[src/rtl/ncl_sync_adder_bridge_if.sv]
// Single-rail operand/result handshake bundle for ncl_sync_adder_bridge.
// The bridge takes the slave side; the requester takes the master side.
interface ncl_sync_adder_bridge_if #(
   parameter int WIDTH = 4
);
   logic             in_valid;
   logic             in_ready;
   logic [WIDTH-1:0] in_a;
   logic [WIDTH-1:0] in_b;
   logic             in_cin;
   logic             out_valid;
   logic             out_ready;
   logic [WIDTH-1:0] out_sum;
   logic             out_cout;

   modport master (
      output in_valid, in_a, in_b, in_cin, out_ready,
      input  in_ready, out_valid, out_sum, out_cout
   );

   modport slave (
      input  in_valid, in_a, in_b, in_cin, out_ready,
      output in_ready, out_valid, out_sum, out_cout
   );
endinterface

[src/rtl/ncl_sync_adder_bridge.sv]
// Clocked DATA/NULL sequencer around a dual-rail NCL ripple adder.
// Define NCL_WATCHDOG_EN to build the per-phase timeout watchdog.
module ncl_sync_adder_bridge #(
   parameter int WIDTH       = 4,
   parameter int SYNC_STAGES = 2,
   parameter int TIMEOUT     = 255
) (
   input  logic                 clk,
   input  logic                 rst_n,
   ncl_sync_adder_bridge_if.slave bus,
   output logic [2*WIDTH-1:0]   ncl_a,
   output logic [2*WIDTH-1:0]   ncl_b,
   output logic [1:0]           ncl_cin,
   input  logic [2*WIDTH-1:0]   ncl_soma,
   input  logic [1:0]           ncl_cout,
   output logic                 busy,
   output logic                 err
);
   localparam int RW = 2 * WIDTH + 2;

   typedef enum logic [1:0] {IDLE, DATA, NULLW, OUT} state_t;

   state_t          state;
   state_t          next;
   logic [RW-1:0]   sync_q [SYNC_STAGES];
   logic [RW-1:0]   rails;
   logic            data_done;
   logic            null_done;
   logic            illegal;
   logic [WIDTH:0]  dec;
   logic            load;
   logic            capture;
   logic            to_null;
   logic            wd_data;
   logic            wd_null;
   logic            abort;

   function automatic logic [2*WIDTH-1:0] enc(input logic [WIDTH-1:0] v);
      for (int i = 0; i < WIDTH; i++) begin
         enc[2*i +: 2] = v[i] ? 2'b10 : 2'b01;
      end
   endfunction

   always_ff @(posedge clk or negedge rst_n) begin
      if (!rst_n) begin
         for (int s = 0; s < SYNC_STAGES; s++) sync_q[s] <= '0;
      end else begin
         sync_q[0] <= {ncl_cout, ncl_soma};
         for (int s = 1; s < SYNC_STAGES; s++) sync_q[s] <= sync_q[s-1];
      end
   end

   assign rails = sync_q[SYNC_STAGES-1];

   // An 11 pair counts as "has data" so the FSM keeps moving; T rail decodes.
   always_comb begin
      data_done = 1'b1;
      null_done = 1'b1;
      illegal   = 1'b0;
      dec       = '0;
      for (int i = 0; i <= WIDTH; i++) begin
         if (rails[2*i +: 2] == 2'b00) data_done = 1'b0;
         if (rails[2*i +: 2] != 2'b00) null_done = 1'b0;
         if (rails[2*i +: 2] == 2'b11) illegal = 1'b1;
         dec[i] = rails[2*i+1];
      end
   end

`ifdef NCL_WATCHDOG_EN
   localparam int CW = $clog2(TIMEOUT + 1);

   logic [CW-1:0] cnt;
   logic          hit;

   assign hit     = (cnt == CW'(TIMEOUT - 1));
   assign wd_data = (state == DATA) && hit;
   assign wd_null = (state == NULLW) && hit;

   always_ff @(posedge clk or negedge rst_n) begin
      if (!rst_n) begin
         cnt   <= '0;
         abort <= 1'b0;
      end else begin
         if (next != state && (next == DATA || next == NULLW)) begin
            cnt <= '0;
         end else if (state == DATA || state == NULLW) begin
            cnt <= cnt + CW'(1);
         end
         if (wd_data) begin
            abort <= 1'b1;
         end else if (state == IDLE) begin
            abort <= 1'b0;
         end
      end
   end
`else
   assign wd_data = 1'b0;
   assign wd_null = 1'b0;
   assign abort   = 1'b0;
`endif

   always_comb begin
      next    = state;
      load    = 1'b0;
      capture = 1'b0;
      to_null = 1'b0;
      unique case (state)
         IDLE: begin
            if (bus.in_valid && bus.in_ready) begin
               next = DATA;
               load = 1'b1;
            end
         end
         DATA: begin
            if (wd_data) begin
               next    = NULLW;
               to_null = 1'b1;
            end else if (data_done) begin
               next    = NULLW;
               capture = 1'b1;
               to_null = 1'b1;
            end
         end
         NULLW: begin
            if (wd_null) begin
               next = IDLE;
            end else if (null_done) begin
               next = abort ? IDLE : OUT;
            end
         end
         OUT: begin
            if (bus.out_ready) next = IDLE;
         end
         default: next = IDLE;
      endcase
   end

   always_ff @(posedge clk or negedge rst_n) begin
      if (!rst_n) begin
         state         <= IDLE;
         ncl_a         <= '0;
         ncl_b         <= '0;
         ncl_cin       <= '0;
         bus.in_ready  <= 1'b0;
         bus.out_valid <= 1'b0;
         bus.out_sum   <= '0;
         bus.out_cout  <= 1'b0;
         busy          <= 1'b0;
         err           <= 1'b0;
      end else begin
         state         <= next;
         bus.in_ready  <= (next == IDLE);
         bus.out_valid <= (next == OUT);
         busy          <= (next != IDLE);
         if (load) begin
            ncl_a   <= enc(bus.in_a);
            ncl_b   <= enc(bus.in_b);
            ncl_cin <= bus.in_cin ? 2'b10 : 2'b01;
         end
         if (to_null) begin
            ncl_a   <= '0;
            ncl_b   <= '0;
            ncl_cin <= '0;
         end
         if (capture) begin
            bus.out_sum  <= dec[WIDTH-1:0];
            bus.out_cout <= dec[WIDTH];
         end
         if (illegal || wd_data || wd_null) err <= 1'b1;
      end
   end
endmodule

[src/flat_wrapper.sv]
// flat-port wrapper written by rule: the top's interface ports become plain ports
module ncl_sync_adder_bridge_flat 
#(
   parameter int WIDTH       = 4,
   parameter int SYNC_STAGES = 2,
   parameter int TIMEOUT     = 255
)
  (clk, rst_n, ncl_a, ncl_b, ncl_cin, ncl_soma, ncl_cout, busy, err, bus_in_valid, bus_in_a, bus_in_b, bus_in_cin, bus_out_ready, bus_in_ready, bus_out_valid, bus_out_sum, bus_out_cout);
  ncl_sync_adder_bridge_if #(.WIDTH(WIDTH)) bus_i ();
  input  logic clk;
  input  logic rst_n;
  output logic [2*WIDTH-1:0] ncl_a;
  output logic [2*WIDTH-1:0] ncl_b;
  output logic [1:0] ncl_cin;
  input  logic [2*WIDTH-1:0] ncl_soma;
  input  logic [1:0] ncl_cout;
  output logic busy;
  output logic err;
  input wire logic [$bits(bus_i.in_valid)-1:0] bus_in_valid;
  input wire logic [$bits(bus_i.in_a)-1:0] bus_in_a;
  input wire logic [$bits(bus_i.in_b)-1:0] bus_in_b;
  input wire logic [$bits(bus_i.in_cin)-1:0] bus_in_cin;
  input wire logic [$bits(bus_i.out_ready)-1:0] bus_out_ready;
  output wire logic [$bits(bus_i.in_ready)-1:0] bus_in_ready;
  output wire logic [$bits(bus_i.out_valid)-1:0] bus_out_valid;
  output wire logic [$bits(bus_i.out_sum)-1:0] bus_out_sum;
  output wire logic [$bits(bus_i.out_cout)-1:0] bus_out_cout;
  assign bus_i.in_valid = bus_in_valid;
  assign bus_i.in_a = bus_in_a;
  assign bus_i.in_b = bus_in_b;
  assign bus_i.in_cin = bus_in_cin;
  assign bus_i.out_ready = bus_out_ready;
  assign bus_in_ready = bus_i.in_ready;
  assign bus_out_valid = bus_i.out_valid;
  assign bus_out_sum = bus_i.out_sum;
  assign bus_out_cout = bus_i.out_cout;
  ncl_sync_adder_bridge #(.WIDTH(WIDTH), .SYNC_STAGES(SYNC_STAGES), .TIMEOUT(TIMEOUT)) u_core (.clk(clk), .rst_n(rst_n), .bus(bus_i), .ncl_a(ncl_a), .ncl_b(ncl_b), .ncl_cin(ncl_cin), .ncl_soma(ncl_soma), .ncl_cout(ncl_cout), .busy(busy), .err(err));
endmodule
[config.mk]
export PLATFORM = asap7
export DESIGN_NAME = ncl_sync_adder_bridge_flat
export DESIGN_NICKNAME = d
export VERILOG_FILES = /design/src/rtl/ncl_sync_adder_bridge_if.sv /design/src/rtl/ncl_sync_adder_bridge.sv /design/src/flat_wrapper.sv
export SDC_FILE = /design/constraint.sdc
export NUM_CORES = 1
export LEC_CHECK = 0
export BUFFER_PORTS_ARGS = -buffer_cell BUFx2_ASAP7_75t_R
export CAP_MARGIN = 20
export CORE_ASPECT_RATIO = 2
export CORE_MARGIN = 1
export CORE_UTILIZATION = 28
export CORNER = BC
export CTS_BUF_LIST = BUFx8_ASAP7_75t_R
export DETAILED_ROUTE_END_ITERATION = 10
export HOLD_SLACK_MARGIN = 5.0
export PLACE_DENSITY_LB_ADDON = 0.05
export SYNTH_ARGS = -nofsm -noshare
export SYNTH_HDL_FRONTEND = slang
export SYNTH_SLANG_ARGS = --single-unit
[constraint.sdc]
# times in ps, capacitances in fF
create_clock -name clk -period 220 [get_ports clk]
set_clock_uncertainty 10 [all_clocks]
set_input_delay 66 -clock clk [delete_from_list [all_inputs] [get_ports clk]]
set_output_delay 66 -clock clk [all_outputs]
set_load 1 [all_outputs]
==> run_results.csv, run 1 <==
group,metric,value,unit
run_status,status,"completed",
die,core,99.3,um^2
flow_run,max-cap-violations,0,
synthesis,ys_types,26,
timing,hold_viol,0,
timing,worstMarginPinSlew,69.3,ps
global_routing,grtUsageTotal,4.76,%
timing,finalMaxSlewViolations,0,
layout,antenna_cells,0,
layout,layout.nets,298,
global_routing,grt_overflow,0,
setup_path,slowest_stage,"OR4x2",
power,irDropWorstVdd,5.24,mV
die,fp.dieArea,149,um^2
setup_path,required,233,ps
timing,fin_tns_setup,0,ps
timing,period_needed,192,ps
synthesis,synthTopCellsByArea,"DFFASRHQNx1 (65%), INVx1 (6.4%), AND2x2 (5.8%), AOI211x1 (4.3%), AOI21x1 (2.9%)",
setup_path,cp.depth,4,
setup_path,critPathArrivalTime,205,ps
clocking,clk_latency,37,ps
timing,rsz0062_at_grt,"no",
layout,area_growth,35.3,%
global_routing,m4_usage,1.78,%
setup_path,critPathLaunchType,"flip-flop",
setup_path,reg2reg_setup_slack,28,ps
power,p_leak,15.6,nW
place,gp_congestion,0.501,
global_routing,grt_max_degree,50,
layout,layout_common_cells,"BUFx2 (49), DFFASRHQNx1 (49), TIEHIx1 (49)",
die,initial_core_util,28.8,%
layout,utilization,38.9,%
die,die_h,16.3,um
die,fp.dieW,9.14,um
synthesis,synth-seq-cells,49,
place,dp_hpwl,402,um
power,power_density,29200,nW/um^2
global_routing,grt_use_m3,10.9,%
detailed_routing,route.m3.wl,298,um
setup_path,cpPeakStageDelay,50,ps
clocking,clk_pin_slew,13,ps
clocking,h-tree-depth,2,
detailed_routing,drt_iter0_drc,18,
timing,min_period_over_period,87.2,%
setup_path,crit_chain,"AO222x2 > OR4x2 > AND2x2 > AOI21x1",
clocking,hold_buffers,0,
global_routing,grt_pass1_vias,1773,
clocking,cts_sinks,49,
setup_path,path_buf_inv,0,
synthesis,synth_top_cell_area_share,65.0,%
clocking,cts_tree,"done",
place,portBuffers,49,
detailed_routing,vias,1759,
die,rows,52,
synthesis,synth_top_area_cell,"DFFASRHQNx1",
global_routing,grt_pass1_wl,869,um
synthesis,ys_seq_area_share,65.0,%
synthesis,syn_inst,167,
setup_path,worst-path-max-fanout,15,
detailed_routing,wirelength,532,um
timing,max_freq,5210,MHz
clocking,cts-root-buf,"BUFx8",
clocking,ctsResizeCount,0,
setup_path,endpoint_kind,"flip-flop",
global_routing,busiest_layer,"M3",
min_path,worstHoldPathCells,1,
detailed_routing,via_per_inst,4.63,
layout,drive_above_1_share,34.8,%
clocking,cts_setup_buffers,0,
detailed_routing,drtPass1Iterations,2,
setup_path,path_class,"reg2reg",
detailed_routing,wl_m4,35,um
synthesis,ys_warn_count,1,
detailed_routing,drc,0,
clocking,clk_path_buf_depth,2,
detailed_routing,ant_nets,0,
min_path,hold_class,"in2reg",
setup_path,cp_top_family,"simple AND/OR/NAND/NOR gates",
synthesis,synth_area,28.6,um^2
timing,max_slew_margin,78.4,%
clocking,numCtsBuffers,5,
timing,finalSetupViolCount,0,
die,pin_count,50,
detailed_routing,wl_m2,168,um
detailed_routing,wl_per_cell,1.40,um
setup_path,reg2reg_depth,4,
synthesis,synth.avg_cell_area,0.171,um^2
global_routing,use_m2,7.91,%
-- layer usage --
layer / part of all wire (%) / up-vias
M1: - / 682
M2: 32 / 973
M3: 56 / 75
M4: 6.6 / 29
M5: 5.6 / 0
M6: 0 / 0
M7: 0 / -
-- through the flow --
stage | setup slack (ps) | cell area, um^2 | hold WS, ps | std cells | total power [mW]
2_1_floorplan | 39.2 | 30.7 | 20.8 | 215 | 0.781
3_5_place_dp | 24.7 | 37.6 | 21.3 | 372 | 0.931
6_report | 28.1 | 38.7 | 16.8 | 380 | 1.13
3_3_place_gp | 25.9 | 37.6 | 20.9 | 372 | 0.929
5_1_grt | 22.6 | 38.7 | 14.5 | 380 | 1.18
4_1_cts | 28.0 | 38.7 | 16.0 | 380 | 1.14
-- cell usage after synthesis --
library cell and count:
AND2x2 19, AND3x1 3, AND4x1 2, AND4x2 1, AO21x1 2, AO222x2 1, AO22x1 1, AO32x1 1
AOI211x1 7, AOI21x1 7, BUFx2 2, BUFx3 2, BUFx6f 2, DFFASRHQNx1 49, INVx1 42, NAND2x1 6
NOR2x1 1, NOR3x1 1, OA211x2 2, OA21x2 7, OAI22x1 2, OR2x4 1, OR3x1 3, OR4x1 1
OR4x2 1, TIEHIx1 1
-- cells by family (layout without fill, tap and decap cells) --
logic type | count (synthesis) | after routing | synth area share, %
flops | 49 | 49 | 65.0
simple gates | 39 | 39 | 12.7
other cells | 1 | 49 | 0.153
compound gates | 30 | 30 | 13.6
buf+inv | 48 | 109 | 8.58
-- sequential cells by signal (all words and copies together), names as in the netlist --
name,cells
u_core.ncl_cin,2
u_core.err,1
u_core.bus.in_ready,1
u_core.bus.out_cout,1
u_core.bus.out_sum,4
u_core.bus.out_valid,1
u_core.ncl_b,8
u_core.rails,10
u_core.state,2
u_core.ncl_a,8
u_core.busy,1
u_core.sync_q,10
-- report_power, final --
part	switching, mW	internal [mW]	total, mW
Clock	0.106	0.107	0.213
Sequential	0.0535	0.441	0.495
Combinational	0.193	0.227	0.420
-- path summary, 6_finish.rpt --
kind	startpoint	endpoint
setup / recovery	u_core.rails[2]$_DFF_PN0_	u_core.bus.out_sum[2]$_DFFE_PN0P_
hold / removal	ncl_soma[5]	u_core.sync_q[15]$_DFF_PN0_
setup reg to reg	u_core.rails[2]$_DFF_PN0_	u_core.bus.out_sum[2]$_DFFE_PN0P_
hold reg to reg	u_core.sync_q[10]$_DFF_PN0_	u_core.rails[0]$_DFF_PN0_
max in group asynchronous	rst_n	u_core.rails[1]$_DFF_PN0_
min in group asynchronous	rst_n	u_core.ncl_a[6]$_DFFE_PN0P_
-- area by class of cell --
class	instances	area, um^2
fill	519	60.7
tap	104	3.03
timing repair buffer	59	4.56
clock buffer	5	0.875
inverter	42	1.84
clock inverter	3	0.131
multi-input combinational	69	7.49
sequential	49	18.6
tie	49	2.14
(Power assumes the default switching activity.)
==> run 2: changes to the inputs <==
--- a/config.mk
+++ b/config.mk
@@ -5,7 +5,6 @@
 export SDC_FILE = /design/constraint.sdc
 export NUM_CORES = 1
 export LEC_CHECK = 0
-export BUFFER_PORTS_ARGS = -buffer_cell BUFx2_ASAP7_75t_R
 export CAP_MARGIN = 20
 export CORE_ASPECT_RATIO = 2
 export CORE_MARGIN = 1
@@ -13,6 +12,7 @@
 export CORNER = BC
 export CTS_BUF_LIST = BUFx8_ASAP7_75t_R
 export DETAILED_ROUTE_END_ITERATION = 10
+export DONT_BUFFER_PORTS = 1
 export HOLD_SLACK_MARGIN = 5.0
 export PLACE_DENSITY_LB_ADDON = 0.05
 export SYNTH_ARGS = -nofsm -noshare
==> run 2 against run 1 <==
  * Sequential cell count unchanged
  * Critical path type unchanged
  * Die area stayed put
  * Highest routed layer unchanged
  * Utilization fell by 3.2 points
  * Largest power group unchanged
  * Fmax up 0.34%
  * Worst setup slack better by 0.65 ps
  * Wire length is 1.7% higher
  * Power down 7.3%
  * Clock power up 7%
  * Worst hold slack worse by 10 ps
==> run_results.csv, run 2 (synthesis gave the netlist of run 1 again) <==
group,metric,value,unit
timing,rsz0062_at_grt,"no",
flow_run,max-cap-violations,0,
die,rows,52,
clocking,cts_sinks,49,
place,place_area,33.7,um^2
detailed_routing,ant_nets,0,
setup_path,worst-path-max-fanout,15,
setup_path,endpoint_kind,"flip-flop",
clocking,numCtsBuffers,5,
die,fp.dieW,9.14,um
layout,antenna_cells,0,
layout,layout.nets,256,
power,seqPwrFrac,47.9,%
timing,worst_hold_slack,6.60,ps
power,power_density,29400,nW/um^2
global_routing,grt_overflow,0,
place,dp_hpwl,401,um
min_path,hold_class,"in2reg",
timing,max_slew_margin,40.7,%
detailed_routing,wirelength,541,um
clocking,h-tree-depth,2,
global_routing,grt_pass1_vias,1656,
clocking,clk_latency,37,ps
timing,finalSetupViolCount,0,
layout,fillers,488,
detailed_routing,drc,0,
timing,hold_viol,0,
layout,layout_common_cells,"DFFASRHQNx1 (49), TIEHIx1 (49), INVx1 (43)",
setup_path,critPathLaunchType,"flip-flop",
die,initial_core_util,28.8,%
setup_path,path_class,"reg2reg",
clocking,clk_pin_slew,13,ps
power,irDropWorstVdd,4.13,mV
global_routing,grt_max_degree,50,
timing,period_needed,191,ps
clocking,cts-root-buf,"BUFx8",
power,combPwrFrac,30.2,%
setup_path,critPathArrivalTime,204,ps
timing,max_freq,5230,MHz
layout,fin_area,35.5,um^2
place,portBuffers,0,
power,p_clk_share,21.8,%
detailed_routing,drtPass1Iterations,2,
power,p_leak,13.5,nW
clocking,cts_setup_buffers,0,
die,die_h,16.3,um
clocking,cts_tree,"done",
detailed_routing,wl_per_cell,1.61,um
die,core,99.3,um^2
power,p_sw_share,31.7,%
timing,fin_tns_setup,0,ps
place,gp_congestion,0.513,
timing,min_period_over_period,86.9,%
timing,worstMarginPinSlew,190,ps
layout,drive_above_1_share,23.6,%
die,pin_count,50,
global_routing,grt_pass1_wl,858,um
detailed_routing,vias,1635,
global_routing,grtUsageTotal,4.72,%
power,p_int,714,uW
power,power.switching,331,uW
run_status,status,"completed",
power,report.power.total,1.05,mW
clocking,ctsResizeCount,0,
die,fp.dieArea,149,um^2
setup_path,required,233,ps
timing,finalMaxSlewViolations,0,
detailed_routing,via_per_inst,4.85,
detailed_routing,drt_iter0_drc,20,
clocking,clk_path_buf_depth,2,
layout,area_growth,24.4,%
## run 2: cell count changes in the layout (fill, tap and decap cells not counted), sizes merged
cell  previous run  this run
BUF             64        23
INV             45        43
## run 2: worst max-delay path: stages (launching register included)
cell,delay (ps)
DFFASRHQNx1,48
AO222x2,35
OR4x2,50
AND2x2,24
AOI21x1,9
## run 2: path summary, 6_finish.rpt
| path | depth (start not counted) | startpoint | endpoint | slack (ps) |
|---|---|---|---|---|
| worst max-delay path | 4 | u_core.rails[2]$_DFF_PN0_ | u_core.bus.out_sum[0]$_DFFE_PN0P_ | 29 |
| worst min-delay path | 0 | ncl_soma[5] | u_core.sync_q[15]$_DFF_PN0_ | 7 |
| worst max register to register | 4 | u_core.rails[2]$_DFF_PN0_ | u_core.bus.out_sum[0]$_DFFE_PN0P_ | 29 |
| worst min register to register | 1 | u_core.sync_q[12]$_DFF_PN0_ | u_core.rails[2]$_DFF_PN0_ | 20 |
| max in group asynchronous | 1 | rst_n | u_core.ncl_b[5]$_DFFE_PN0P_ | 117 |
| min in group asynchronous | 1 | rst_n | u_core.ncl_a[7]$_DFFE_PN0P_ | 34 |
## run 2: power by group through the flow
stage / Clock (mW) / Combinational, mW / Sequential, mW
finish: 0.228 / 0.316 / 0.501
global route: 0.245 / 0.339 / 0.506
CTS: 0.236 / 0.319 / 0.502
detailed placement: 0 / 0.310 / 0.508
global placement: 0 / 0.308 / 0.508
floorplan: 0 / 0.287 / 0.494
## run 2: stage by stage
| step | setup slack (ps) | instances | utilization, % |
|---|---|---|---|
| floorplan | 39.2 | 215 | - |
| global placement | 32.6 | 320 | 33.9 |
| detailed placement | 30.0 | 320 | 33.9 |
| CTS | 28.4 | 328 | 35.1 |
| global route | 23.2 | 337 | 35.8 |
| finish | 28.7 | 337 | 35.8 |
## run 2: timing repair
item,in CTS,in global routing
endpoints found under the hold margin,49,9
setup endpoints to repair,0,0
hold buffers,1,9
## run 2: layer usage
metal / part of all wire, % / GRT usage, % / wire (um) / vias to the layer above
M6: 0 / 0 / 0 / 0
M2: 30 / 7.79 / 161 / 922
M3: 55 / 10.7 / 299 / 87
M4: 8.3 / 1.83 / 45 / 29
M7: 0 / 0 / 0 / -
M5: 6.5 / 2.63 / 35 / 0
M1: - / - / - / 597
## run 2: final cells by class
type	instances	area (um^2)	area share, %
Multi-Input combinational cell	69	7.49	21.1
Timing Repair Buffer	17	1.34	3.78
Clock inverter	1	0.0437	0.123
Inverter	42	1.84	5.17
Tap cell	104	3.03	8.54
Tie cell	49	2.14	6.03
Sequential cell	49	18.6	52.3
Clock buffer	6	1.05	2.96
